**config.mk**
```make
export PLATFORM = asap7
export DESIGN_NAME = bcp_core
export DESIGN_NICKNAME = d
export VERILOG_FILES = /design/src/rtl/bcp_core_pkg.sv /design/src/rtl/bcp_core_fifo.sv /design/src/rtl/bcp_core.sv
export SDC_FILE = /design/constraint.sdc
export NUM_CORES = 1
export LEC_CHECK = 0
export ABC_AREA = 1
export BUFFER_PORTS_ARGS = -buffer_cell BUFx2_ASAP7_75t_R
export CELL_PAD_IN_SITES_DETAIL_PLACEMENT = 0
export CELL_PAD_IN_SITES_GLOBAL_PLACEMENT = 2
export CORE_ASPECT_RATIO = 1.2
export CORE_MARGIN = 1.5
export CORE_UTILIZATION = 46
export CORNER = BC
export CTS_CLUSTER_DIAMETER = 25
export DETAILED_ROUTE_END_ITERATION = 12
export GPL_ROUTABILITY_DRIVEN = 1
export GPL_TIMING_DRIVEN = 0
export MAX_ROUTING_LAYER = M5
export PLACE_DENSITY_LB_ADDON = 0.1
export SYNTH_ARGS = -nofsm -noshare
export SYNTH_HDL_FRONTEND = slang
export SYNTH_SLANG_ARGS = --single-unit
```
**constraint.sdc**
```tcl
# times in ps, capacitances in fF
create_clock -name clock -period 510 [get_ports clock]
set_clock_uncertainty 20 [all_clocks]
set_input_delay 25.5 -clock clock [delete_from_list [all_inputs] [get_ports clock]]
set_output_delay 25.5 -clock clock [all_outputs]
set_load 1 [all_outputs]
```
**src/rtl/bcp_core_pkg.sv**
```systemverilog
// bcp_core_pkg: shared widths, the packed clause literal and the BCP FSM state encoding.
`default_nettype none

package bcp_core_pkg;

  localparam int MAX_VARS_BITS    = 6;
  localparam int MAX_CLAUSES_BITS = 8;
  localparam int DEF_CLAUSE_LITS  = 3;
  localparam int LIT_W            = MAX_VARS_BITS + 2;

  typedef struct packed {
    logic                     valid;
    logic                     neg;
    logic [MAX_VARS_BITS-1:0] vid;
  } lit_t;

  typedef enum logic [2:0] {
    S_IDLE    = 3'd0,
    S_LOAD    = 3'd1,
    S_EVAL    = 3'd2,
    S_RESOLVE = 3'd3,
    S_PUSH    = 3'd4,
    S_HALT    = 3'd5
  } bcp_state_e;

endpackage

`default_nettype wire

```
**src/rtl/bcp_core_fifo.sv**
```systemverilog
// bcp_idx_fifo: synchronous first-word-fall-through clause-index queue with flush.
`default_nettype none

module bcp_idx_fifo #(
  parameter int DEPTH = 64,
  parameter int WIDTH = 8
) (
  input  logic             clock,
  input  logic             reset,
  input  logic             i_flush,
  input  logic             i_push,
  input  logic             i_pop,
  input  logic [WIDTH-1:0] i_data,
  output logic [WIDTH-1:0] o_data,
  output logic             o_full,
  output logic             o_empty
);

  localparam int AW = $clog2(DEPTH);

  logic [WIDTH-1:0] r_mem [DEPTH];
  logic [AW:0]      r_wptr;
  logic [AW:0]      r_rptr;

  // Extra pointer MSB distinguishes full from empty.
  always_ff @(posedge clock) begin
    if (reset || i_flush) begin
      r_wptr <= '0;
      r_rptr <= '0;
    end else begin
      if (i_push) r_wptr <= r_wptr + 1'b1;
      if (i_pop)  r_rptr <= r_rptr + 1'b1;
    end
  end

  always_ff @(posedge clock) begin
    if (i_push && !i_flush && !reset) r_mem[r_wptr[AW-1:0]] <= i_data;
  end

  assign o_data  = r_mem[r_rptr[AW-1:0]];
  assign o_empty = (r_wptr == r_rptr);
  assign o_full  = (r_wptr[AW] != r_rptr[AW]) && (r_wptr[AW-1:0] == r_rptr[AW-1:0]);

endmodule

`default_nettype wire

```
**src/rtl/bcp_core.sv**
```systemverilog
// bcp_core: fetches queued clauses, evaluates literals against var-state, pushes implications / flags conflicts.
// Optional macro BCP_EARLY_EXIT_EN: stop reading slots once a true literal is found.
`default_nettype none

module bcp_core
  import bcp_core_pkg::*;
#(
  parameter int FIFO_DEPTH  = 64,
  parameter int CLAUSE_LITS = DEF_CLAUSE_LITS
) (
  input  logic                             clock,
  input  logic                             reset,
  input  logic                             i_reset_bcp,
  input  logic                             i_bcp_en,
  input  logic [MAX_CLAUSES_BITS-1:0]      i_bcp_clause_idx,
  output logic                             o_bcp_busy,
  output logic                             o_conflict,
  output logic                             o_bcp_overflow,
  output logic                             o_clause_rd_en,
  output logic [MAX_CLAUSES_BITS-1:0]      o_clause_rd_idx,
  input  logic [CLAUSE_LITS*LIT_W-1:0]     i_clause_rd_data,
  output logic                             o_vs_rd_en,
  output logic [MAX_VARS_BITS-1:0]         o_vs_rd_var,
  input  logic                             i_vs_val,
  input  logic                             i_vs_unassign,
  input  logic                             i_full_imply,
  output logic                             o_push_imply,
  output logic [MAX_VARS_BITS-1:0]         o_var_in_imply,
  output logic                             o_val_in_imply,
  output logic                             o_type_in_imply
);

  localparam int SLOT_W = $clog2(CLAUSE_LITS) + 1;

  bcp_state_e                  r_state;
  bcp_state_e                  w_state_nxt;
  lit_t [CLAUSE_LITS-1:0]      r_clause;
  logic [SLOT_W-1:0]           r_slot;
  logic                        r_true_seen;
  logic [1:0]                  r_ucnt;
  logic [MAX_VARS_BITS-1:0]    r_cand_vid;
  logic                        r_cand_neg;
  logic                        r_conflict;
  logic                        r_overflow;

  lit_t                        w_cur;
  logic                        w_nxt_valid;
  logic [MAX_VARS_BITS-1:0]    w_nxt_vid;
  logic                        w_cur_true;
  logic                        w_cur_unassign;
  logic                        w_last;
  logic                        w_stop_early;
  logic                        w_halt;
  logic                        w_fifo_push;
  logic                        w_fifo_pop;
  logic                        w_fifo_flush;
  logic                        w_fifo_full;
  logic                        w_fifo_empty;
  logic [MAX_CLAUSES_BITS-1:0] w_fifo_dout;
  logic                        w_drop;
  logic                        w_set_conflict;
  logic                        w_clause_rd_en;
  logic                        w_push;

  assign w_halt       = (r_state == S_HALT);
  assign w_fifo_push  = i_bcp_en && !w_halt && !i_reset_bcp && !w_fifo_full;
  assign w_drop       = i_bcp_en && !w_halt && !i_reset_bcp && w_fifo_full;
  assign w_fifo_flush = i_reset_bcp || w_halt;

  bcp_idx_fifo #(
    .DEPTH (FIFO_DEPTH),
    .WIDTH (MAX_CLAUSES_BITS)
  ) u_idx_fifo (
    .clock   (clock),
    .reset   (reset),
    .i_flush (w_fifo_flush),
    .i_push  (w_fifo_push),
    .i_pop   (w_fifo_pop),
    .i_data  (i_bcp_clause_idx),
    .o_data  (w_fifo_dout),
    .o_full  (w_fifo_full),
    .o_empty (w_fifo_empty)
  );

  // Slot k is evaluated while the read for slot k+1 is issued.
  always_comb begin
    w_cur       = '0;
    w_nxt_valid = 1'b0;
    w_nxt_vid   = '0;
    for (int i = 0; i < CLAUSE_LITS; i++) begin
      if (int'(r_slot) == i) w_cur = r_clause[i];
      if (int'(r_slot) + 1 == i) begin
        w_nxt_valid = r_clause[i].valid;
        w_nxt_vid   = r_clause[i].vid;
      end
    end
  end

  assign w_last         = (int'(r_slot) == CLAUSE_LITS - 1);
  assign w_cur_true     = w_cur.valid && !i_vs_unassign && (i_vs_val == !w_cur.neg);
  assign w_cur_unassign = w_cur.valid && i_vs_unassign;

`ifdef BCP_EARLY_EXIT_EN
  assign w_stop_early = w_cur_true;
`else
  assign w_stop_early = 1'b0;
`endif

  always_ff @(posedge clock) begin
    if (reset || i_reset_bcp) begin
      r_state     <= S_IDLE;
      r_clause    <= '0;
      r_slot      <= '0;
      r_true_seen <= 1'b0;
      r_ucnt      <= '0;
      r_cand_vid  <= '0;
      r_cand_neg  <= 1'b0;
      r_conflict  <= 1'b0;
      r_overflow  <= 1'b0;
    end else begin
      r_state <= w_state_nxt;
      if (w_drop)         r_overflow <= 1'b1;
      if (w_set_conflict) r_conflict <= 1'b1;
      case (r_state)
        S_LOAD: begin
          r_clause    <= i_clause_rd_data;
          r_slot      <= '0;
          r_true_seen <= 1'b0;
          r_ucnt      <= '0;
        end
        S_EVAL: begin
          r_slot <= r_slot + 1'b1;
          if (w_cur_unassign) begin
            if (r_ucnt != 2'd2) r_ucnt <= r_ucnt + 2'd1;
            r_cand_vid <= w_cur.vid;
            r_cand_neg <= w_cur.neg;
          end
          if (w_cur_true) r_true_seen <= 1'b1;
        end
        default: ;
      endcase
    end
  end

  always_comb begin
    w_state_nxt    = r_state;
    w_fifo_pop     = 1'b0;
    w_clause_rd_en = 1'b0;
    o_vs_rd_en     = 1'b0;
    o_vs_rd_var    = '0;
    w_push         = 1'b0;
    w_set_conflict = 1'b0;
    case (r_state)
      S_IDLE: begin
        if (!w_fifo_empty) begin
          w_fifo_pop     = 1'b1;
          w_clause_rd_en = 1'b1;
          w_state_nxt    = S_LOAD;
        end
      end
      S_LOAD: begin
        // Slot 0 comes straight from the returning clause word.
        o_vs_rd_en  = i_clause_rd_data[LIT_W-1];
        o_vs_rd_var = i_clause_rd_data[MAX_VARS_BITS-1:0];
        w_state_nxt = S_EVAL;
      end
      S_EVAL: begin
        if (w_nxt_valid && !w_stop_early) begin
          o_vs_rd_en  = 1'b1;
          o_vs_rd_var = w_nxt_vid;
        end
        if (w_last || w_stop_early) w_state_nxt = S_RESOLVE;
      end
      S_RESOLVE: begin
        if (!r_true_seen && r_ucnt == 2'd1) begin
          w_state_nxt = S_PUSH;
        end else if (!r_true_seen && r_ucnt == 2'd0) begin
          w_set_conflict = 1'b1;
          w_state_nxt    = S_HALT;
        end else if (!w_fifo_empty) begin
          w_fifo_pop     = 1'b1;
          w_clause_rd_en = 1'b1;
          w_state_nxt    = S_LOAD;
        end else begin
          w_state_nxt = S_IDLE;
        end
      end
      S_PUSH: begin
        if (!i_full_imply) begin
          w_push      = 1'b1;
          w_state_nxt = S_IDLE;
        end
      end
      S_HALT:  w_state_nxt = S_HALT;
      default: w_state_nxt = S_IDLE;
    endcase
    if (i_reset_bcp) begin
      w_state_nxt    = S_IDLE;
      w_fifo_pop     = 1'b0;
      w_clause_rd_en = 1'b0;
      o_vs_rd_en     = 1'b0;
      o_vs_rd_var    = '0;
      w_push         = 1'b0;
      w_set_conflict = 1'b0;
    end
  end

  assign o_bcp_busy      = !w_halt && (i_bcp_en || !w_fifo_empty || (r_state != S_IDLE));
  assign o_conflict      = r_conflict;
  assign o_bcp_overflow  = r_overflow;
  assign o_clause_rd_en  = w_clause_rd_en;
  assign o_clause_rd_idx = w_clause_rd_en ? w_fifo_dout : '0;
  assign o_push_imply    = w_push;
  assign o_var_in_imply  = w_push ? r_cand_vid : '0;
  assign o_val_in_imply  = w_push && !r_cand_neg;
  assign o_type_in_imply = w_push;

endmodule

`default_nettype wire

```
==> qor.csv, run 1 <==
metric,value,unit
"Req. time, crit path",465,ps
placed cell area,529.0,µm²
Critical Path End,o_clause_rd_idx[1],
M4 WL,1171,µm
Pins Over Slew Limit,0,
#FFs+latches synth,574,
Placer Congestion,0.7202,
share of the synthesized area in the top cell type,0.3250,
Layout Utilization,0.4995,
Worst-path clk slew,15,ps
Worst Setup End Kind,primary output,
io pins,67,
syn_nets,4165,
layout cell share with drive strength beyond 1,0.2203,
Max clock buf depth,3,
total CTS buffers,34,
Final setup viols,0,
DIE AREA,0.001330,mm²
Sum Neg Setup Slack,0,ps
Post-Layout Cell Count,4755,
post-synthesis cell type count,35,
max cap viols,0,
Mapped Area,515.0,µm²
"Arr. time, crit path",413,ps
DRT iter0 DRCs,519,
Final WS setup,51.20,ps
endpoints failing hold,0,
H-tree Lvls,2,
Antenna Cells,0,
HPWL after detailed placement,12140,µm
Post-Route WL,16760,µm
vias in the first global route,31970,
mean area per synthesized cell,0.1248,µm²
"Max stage delay cell, worst path",BUFx2,
DR DRC count,0,
Final Net Count,4431,
Resized Gates After CTS,0,
Starting Density,0.4631,
CTS tree,built,
CTS root buf,BUFx8,
Ys Warns,1,
WL M3,8586,µm
Hold Crit Class,primary input to flip-flop,
Die H,39.65,µm
Crit Reg-Reg Endpoint,u_idx_fifo.r_mem[63][6],
Overflow after GRT,0,
first-pass GRT wire length,22810,µm
largest cells by area after synthesis,"DFFHQNx1, OAI21x1, NAND2x1",
most common cell in the netlist,NAND2x1,
Fill cells,6144,
wl on M2,6688,µm
# hold bufs at CTS,173,
Cell Rows,135,
drt via density,7.900,
Leak,386.4,nW
max incr delay on CP,42,ps
RSZ-0062 raised after global routing,false,
ratio of final minimum period to clock period,0.8996,
Fmax,2180,MHz
worst path cell trace,BUFx2 -> INVx1 -> BUFx2 -> BUFx2 -> BUFx2 -> AOI22x1 -> NAND2x1 -> NAND2x1 -> AOI21x1 -> OAI21x1 -> AOI21x1 -> BUFx2,
post-DR wirelength/cell,3.524,µm
Cell Pwr Density,6071,mW/mm²
postcts setup bufs,0,
Synth area leader,DFFHQNx1,
Place WS,140.8,ps
# port buffers,57,
Pre-antenna DRT Iters,4,
FF-to-FF path depth,12,
Slew @ Worst Pin,114.4,ps
asr flop ratio synth,0,
startpoint types,flip-flop,
"Top FF cell, synth",DFFHQNx1,
Placed Instances,4521,
Post-synth top cells,"NAND2x1, OAI21x1, DFFHQNx1, INVx1, NAND3x1",
area delta synth->final,7.873,%
multi-input logic area,290.8,µm²
maximum fanout along the worst path,10,
CP dominant cell by count,BUFx2,
"Seq/Total Area, Yosys",0.3250,
minimum clock period,458.8,ps
Reg-to-Reg Start,r_state[1],
fin area,555.5,µm²
CTS sink count,574,
Slew HR,0.6425,
outcome,"finished, final reports clean",
Setup CP Type,flip-flop to primary output,
register area,167.4,µm²
worst skew pair latency,75,ps
reg2reg setup slack,160,ps
gr usage total,0.1919,
Die Width,33.54,µm
Core ar.,0.001112,mm²
largest net degree at the start of global routing,26,
maximum vdd drop,3.780,mV
Synth Instances,4126,
vias,37560,
Antenna Violating Nets Remaining,0,
==> logic make-up after synthesis <==
family,count (synthesis),share of synthesized area
xor+xnor,11,0.003426
simple gates,1333,0.2863
buf+inv,929,0.1102
compound gates,1279,0.2750
flops,574,0.3250
==> placed cells by master (no fill, tap or decap), drive strengths merged, types with 126 or more instances in the layout <==
cell	count
DFFHQN	574
BUF	664
NAND2	740
AO21	220
OAI21	630
NAND3	393
INV	556
AOI21	148
OA21	207
NOR2	126
==> worst min-delay path by stage <==
stage,start,cells after the start,endpoint
floorplan,i_clause_rd_data[6],2,r_clause[6]
global placement,r_clause[6],1,r_clause[6]
detailed placement,r_clause[6],1,r_clause[6]
CTS,i_clause_rd_data[3],8,r_clause[3]
global route,i_bcp_clause_idx[6],5,u_idx_fifo.r_mem[23][6]
finish,i_vs_val,8,r_true_seen
==> area by class of cell <==
cell class	count	area share
clock buffer	52	0.02365
timing repair buffer	230	0.03018
sequential	574	0.3013
inverter	547	0.04317
tap	338	0.01774
clock inverter	9	0.001417
buffer	382	0.05902
multi-input combinational	2623	0.5235
==> layer usage <==
layer / GRT usage / share of wire
M2: 0.3469 / 0.40
M3: 0.3194 / 0.51
M4: 0.02537 / 0.070
M5: 0.01911 / 0.018
M6: - / 0
M7: - / 0
==> worst max-delay path, delay by kind of cell, from the launching register on <==
kind,cells,cell delay (ps)
and+or+nand+nor,2,34
AOI/OAI and AO/OA,4,69
buffers and inverters,6,170
DFF,1,36
==> power by group <==
group          total (mW)  leakage, nW  switching (mW)  internal (mW)
sequential           1.72         92.4         0.00731           1.72
combinational       0.257          280           0.171         0.0859
clock                1.39         13.4           0.670          0.722
total                3.37          386           0.848           2.52
==> state kept, by name, indices dropped and copies added, names as in the netlist, named ones only <==
register / flops
u_idx_fifo.r_mem: 512
r_clause: 24
u_idx_fifo.r_rptr: 7
u_idx_fifo.r_wptr: 7
r_cand_vid: 6
r_slot: 3
r_state: 3
r_ucnt: 2
o_bcp_overflow: 1
o_conflict: 1
r_cand_neg: 1
r_true_seen: 1
==> per-stage QoR <==
| step | total power, mW | hold slack (ps) |
|---|---|---|
| floorplan | 1.956 | 8.265 |
| global placement | 2.012 | 16.21 |
| detailed placement | 2.012 | 16.31 |
| CTS | 3.375 | 0.3355 |
| global route | 3.428 | 2.511 |
| finish | 3.373 | 8.888 |
No activity file was read; power rests on OpenSTA's default activity.
==> inputs of run 2 (changes only) <==
--- a/config.mk
+++ b/config.mk
@@ -10,7 +10,7 @@
 export CELL_PAD_IN_SITES_DETAIL_PLACEMENT = 0
 export CELL_PAD_IN_SITES_GLOBAL_PLACEMENT = 2
 export CORE_ASPECT_RATIO = 1.2
-export CORE_MARGIN = 1.5
+export CORE_MARGIN = 1.2
 export CORE_UTILIZATION = 46
 export CORNER = BC
 export CTS_CLUSTER_DIAMETER = 25
@@ -18,7 +18,7 @@
 export GPL_ROUTABILITY_DRIVEN = 1
 export GPL_TIMING_DRIVEN = 0
 export MAX_ROUTING_LAYER = M5
-export PLACE_DENSITY_LB_ADDON = 0.1
+export PLACE_DENSITY_LB_ADDON = 0.15
 export SYNTH_ARGS = -nofsm -noshare
 export SYNTH_HDL_FRONTEND = slang
 export SYNTH_SLANG_ARGS = --single-unit
==> qor.csv, run 2 (synthesized netlist as in run 1, its figures left out) <==
metric,value,unit,change
Fmax,2215,MHz,+1.6%
Pre-antenna DRT Iters,4,,unchanged
Antenna Cells,0,,unchanged
Layout Utilization,0.5024,,+0.002842
FF-to-FF path depth,12,,unchanged
Final WS setup,58.45,ps,+7.245 ps
switch share,0.2465,,-0.004987
minimum clock period,451.6,ps,-7.245 ps
Slew HR,0.6671,,+0.02460
fin area,557.7,µm²,+0.39%
Placer Congestion,0.7196,,about the same
critical path depth in cells,12,,unchanged
Final Net Count,4435,,+0.090%
worst path cell trace,BUFx2 -> INVx1 -> BUFx2 -> BUFx2 -> BUFx2 -> AOI22x1 -> NAND2x1 -> NAND2x1 -> AOI21x1 -> OAI21x1 -> AOI21x1 -> BUFx2,,
Top Metal Used,M5,,
WL M3,8689,µm,+1.2%
post-DR wirelength/cell,3.499,µm,-0.73%
"Req. time, crit path",465,ps,about the same
startpoint types,flip-flop,,
Hold Crit Depth,5,,-3
Clock power frac,0.430,,+0.017
Post-Route WL,16650,µm,-0.62%
gr usage total,0.1986,,+0.006775
area delta synth->final,8.295,%,
ratio of final minimum period to clock period,0.8854,,-0.01421
maximum vdd drop,3.022,mV,-20%
"Max stage delay cell, worst path",BUFx2,,
total CTS buffers,34,,unchanged
Place WS,154.1,ps,+13.30 ps
Max clock buf depth,3,,unchanged
max FFs per register,512,,unchanged
Overflow after GRT,0,,unchanged
CP dominant cell by count,BUFx2,,
# port buffers,57,,unchanged
layout cell share with drive strength beyond 1,0.2212,,+0.0008816
maximum fanout along the worst path,10,,unchanged
"Arr. time, crit path",406,ps,-7 ps
HPWL after detailed placement,12060,µm,-0.69%
Die Width,32.94,µm,-1.8%
max cap viols,0,,unchanged
cell family with most CP delay,buffers and inverters,,
Reg power frac,0.495,,-0.016
DIE AREA,0.001287,mm²,-3.3%
wl on M2,6516,µm,-2.6%
worst path buffer plus inverter count,6,,unchanged
Reg-to-Reg Start,r_state[1],,
"commonest non-fill, non-tap cell in the layout",NAND2x1,,
Switch Pwr,0.8579,mW,+1.1%
drt via density,7.876,,-0.30%
Sum Neg Setup Slack,0,ps,unchanged
vias,37490,,-0.20%
M4 WL,1193,µm,+1.9%
largest net degree at the start of global routing,25,,-3.8%
io pins,67,,unchanged
Worst Setup End Kind,primary output,,
placed cell area,529.0,µm²,unchanged
H-tree Lvls,2,,unchanged
Post-Layout Cell Count,4760,,+0.11%
Antenna Violating Nets Remaining,0,,unchanged
Final setup viols,0,,unchanged
Cell Pwr Density,6240,mW/mm²,+2.8%
endpoints failing hold,0,,unchanged
Resized Gates After CTS,0,,unchanged
vias in the first global route,31990,,+0.066%
Pint,2.622,mW,+3.9%
CTS tree,built,,
outcome,"finished, final reports clean",,
most frequent cells in the layout,"NAND2x1, OAI21x1, DFFHQNx1, INVx1, BUFx2",,
Worst-path clk slew,15,ps,about the same
DRT iter0 DRCs,499,,-3.9%
worst skew pair latency,75,ps,about the same
Pins Over Slew Limit,0,,unchanged
Die H,39.05,µm,-1.5%
Core ar.,0.001110,mm²,-0.18%
Starting Density,0.4639,,+0.0008214
Cell Rows,135,,unchanged
first-pass GRT wire length,22810,µm,about the same
Logic pwr share,0.074,,-0.002
DR DRC count,0,,unchanged
Hold Crit Class,primary input to flip-flop,,
Slew @ Worst Pin,106.5,ps,-7.873 ps
max incr delay on CP,41,ps,about the same
Setup CP Type,flip-flop to primary output,,
CTS sink count,574,,unchanged
Placed Instances,4521,,unchanged
CTS root buf,BUFx8,,
Leak,388.2,nW,+0.48%
RSZ-0062 raised after global routing,false,,
Hold Crit Start,i_bcp_clause_idx[5],,
==> run 2: repair_timing <==
action | 4_1_cts | 5_1_grt
setup buffers | 0 | 0
endpoints found under the hold margin | 187 | 0
hold buffers | 177 | 0
==> run 2: power by group through the flow <==
stage                     Clock [mW]  Combinational (mW)  Sequential [mW]
after floorplan                    0               0.174             1.78
after global placement             0               0.229             1.78
after detailed placement           0               0.229             1.78
after CTS                       1.50               0.256             1.73
after global routing            1.55               0.265             1.72
final                           1.50               0.259             1.72
==> run 2: per-stage QoR <==
stage          hold slack [ps]  power, mW
3_5_place_dp             16.37      2.012
6_report                 7.797      3.480
5_1_grt                  1.788      3.532
4_1_cts                 0.1113      3.479
3_3_place_gp             16.40      2.012
2_1_floorplan            8.265      1.956
==> run 2: layout make-up <==
class	instances	area (µm²)
Sequential cell	574	167.4
Clock inverter	7	1.035
Inverter	547	23.98
Buffer	382	32.79
Clock buffer	55	14.77
Fill cell	6100	552.4
Timing Repair Buffer	234	17.06
Tap cell	338	9.856
Multi-Input combinational cell	2623	290.8
==> run 2: worst paths after layout <==
check / to / slack, ps
worst max-delay path: o_clause_rd_idx[0] / 58
worst min-delay path: u_idx_fifo.r_mem[6][5] / 8
worst max register to register: u_idx_fifo.r_mem[15][7] / 159
worst min register to register: u_idx_fifo.r_mem[0][3] / 22
==> run 2: per-layer routing <==
metal / vias to the layer above / GRT usage
M1: 13800 / -
M2: 21670 / 0.3522
M3: 1848 / 0.3367
M4: 171 / 0.02843
M5: 0 / 0.01680
M6: 0 / -
M7: - / -
==> run 2: worst min-delay path, delay by kind of cell <==
family | cells | cell delay, ps
buf+inv | 3 | 64
simple gates | 2 | 22
==> inputs of run 3 (changes only) <==
--- a/config.mk
+++ b/config.mk
@@ -18,7 +18,7 @@
 export GPL_ROUTABILITY_DRIVEN = 1
 export GPL_TIMING_DRIVEN = 0
 export MAX_ROUTING_LAYER = M5
-export PLACE_DENSITY_LB_ADDON = 0.15
+export PLACE_DENSITY_LB_ADDON = 0.1
 export SYNTH_ARGS = -nofsm -noshare
 export SYNTH_HDL_FRONTEND = slang
 export SYNTH_SLANG_ARGS = --single-unit
==> qor.csv, run 3 (synthesized netlist as in run 1, its figures left out) <==
metric,value,unit,change
outcome,"finished, final reports clean",,
DRT iter0 DRCs,577,,+16%
placed cell area,529.0,µm²,unchanged
fin area,556.5,µm²,-0.21%
most frequent cells in the layout,"NAND2x1, OAI21x1, DFFHQNx1, INVx1, BUFx2",,
# hold bufs at CTS,176,,-0.56%
register area,167.4,µm²,unchanged
Cell Rows,135,,unchanged
ratio of final minimum period to clock period,0.8816,,-0.003785
Antenna Violating Nets Remaining,0,,unchanged
Hold Crit Class,primary input to flip-flop,,
multi-input logic area,290.8,µm²,unchanged
maximum vdd drop,3.100,mV,+2.6%
largest net degree at the start of global routing,25,,unchanged
worst skew pair latency,77,ps,+2 ps
Worst-path clk slew,15,ps,about the same
Placer Congestion,0.7005,,-2.7%
"Arr. time, crit path",404,ps,-2 ps
Final Net Count,4434,,-0.023%
Sum Neg Setup Slack,0,ps,unchanged
Fill cells,6125,,+0.41%
Crit Reg-Reg Endpoint,u_idx_fifo.r_mem[55][1],,
vias in the first global route,32100,,+0.35%
Place WS,147.0,ps,-7.103 ps
first-pass GRT wire length,22770,µm,-0.17%
max cap viols,0,,unchanged
Die Width,32.94,µm,unchanged
vias,37230,,-0.70%
Max clock buf depth,3,,unchanged
Hold Crit Depth,5,,unchanged
Cell Pwr Density,6115,mW/mm²,-2.0%
total CTS buffers,34,,unchanged
max FFs per register,512,,unchanged
gr usage total,0.1987,,about the same
Die H,39.05,µm,unchanged
layout cell share with drive strength beyond 1,0.2210,,about the same
"Req. time, crit path",465,ps,about the same
FF-to-FF path depth,11,,-1
Final WS setup,60.38,ps,+1.931 ps
Leak,386.9,nW,-0.33%
drt via density,7.822,,-0.68%
DR DRC count,0,,unchanged
Overflow after GRT,0,,unchanged
post-DR wirelength/cell,3.514,µm,+0.44%
Placed Instances,4521,,unchanged
CTS root buf,BUFx8,,
Pre-antenna DRT Iters,4,,unchanged
Slew HR,0.6958,,+0.02869
Reg-to-Reg Start,r_state[1],,
Hold Crit Start,i_bcp_clause_idx[5],,
Fmax,2224,MHz,+0.43%
minimum clock period,449.6,ps,-1.931 ps
Pins Over Slew Limit,0,,unchanged
Resized Gates After CTS,0,,unchanged
startpoint types,flip-flop,,
total power,3.403,mW,-2.2%
# port buffers,57,,unchanged
Final setup viols,0,,unchanged
reg2reg setup slack,160,ps,about the same
Post-Layout Cell Count,4759,,-0.021%
CTS sink count,574,,unchanged
Setup CP Type,flip-flop to primary output,,
HPWL after detailed placement,12120,µm,+0.55%
maximum fanout along the worst path,10,,unchanged
Post-Route WL,16720,µm,+0.41%
postcts setup bufs,0,,unchanged
Worst Hold Path EP,u_idx_fifo.r_mem[12][5],,
Starting Density,0.4639,,unchanged
Core ar.,0.001110,mm²,unchanged
CTS tree,built,,
Antenna Cells,0,,unchanged
Worst Setup End Kind,primary output,,
io pins,67,,unchanged
Slew @ Worst Pin,97.33,ps,-9.180 ps
DIE AREA,0.001287,mm²,unchanged
area delta synth->final,8.063,%,
H-tree Lvls,2,,unchanged
endpoints failing hold,0,,unchanged
"commonest non-fill, non-tap cell in the layout",NAND2x1,,
RSZ-0062 raised after global routing,false,,
==> run 3: changes by cell type in the layout (fill, tap and decap cells not counted), sizes merged <==
cell,before,now
INV,552,560
BUF,671,662
==> run 3: how the worst max path moves through the flow <==
stage,to,depth (start not counted),slack [ps],from
2_1_floorplan,u_idx_fifo.r_mem[12][7],12,230,r_state[1]
3_3_place_gp,o_clause_rd_idx[2],12,147,flip-flop
3_5_place_dp,o_clause_rd_idx[2],12,147,flip-flop
4_1_cts,o_clause_rd_idx[2],12,60,flip-flop
5_1_grt,o_clause_rd_idx[4],12,46,flip-flop
6_report,o_clause_rd_idx[3],12,60,flip-flop
==> run 3: through the flow <==
step | util | hold WS [ps]
2_1_floorplan | - | 8.265
3_3_place_gp | 0.4765 | 16.23
3_5_place_dp | 0.4765 | 16.37
4_1_cts | 0.5013 | 0.1619
5_1_grt | 0.5013 | 3.255
6_report | 0.5013 | 5.480
==> run 3: layout make-up <==
cell class,count,area share
Clock buffer,47,0.02285
Clock inverter,15,0.003537
Buffer,382,0.05892
Tap cell,338,0.01771
Multi-Input combinational cell,2623,0.5226
Sequential cell,574,0.3008
Inverter,547,0.04310
Timing Repair Buffer,233,0.03052
==> run 3: worst max-delay path, stage by stage (launching register included) <==
cell      delay (ps)
DFFHQNx1          36
BUFx2             31
INVx1             18
BUFx2             28
BUFx2             35
BUFx2             42
AOI22x1           28
NAND2x1           11
NAND2x1           17
AOI21x1           10
OAI21x1           16
AOI21x1           14
BUFx2             21
==> run 3: metal layers <==
metal  share of wire  GRT usage  vias up  wire, µm
M7                 0          -        -         0
M6                 0          -        0         0
M5             0.028    0.02733        0       463
M4             0.087    0.04585      208      1458
M3              0.50     0.3226     1801      8348
M2              0.39     0.3438    21420      6452
M1                 -          -    13800         -
==> run 3: power breakdown <==
part	leakage (nW)	total (mW)	internal [mW]	switching (mW)
Sequential	92.4	1.72	1.71	0.00715
Combinational	281	0.258	0.0867	0.171
Clock	13.9	1.42	0.725	0.698
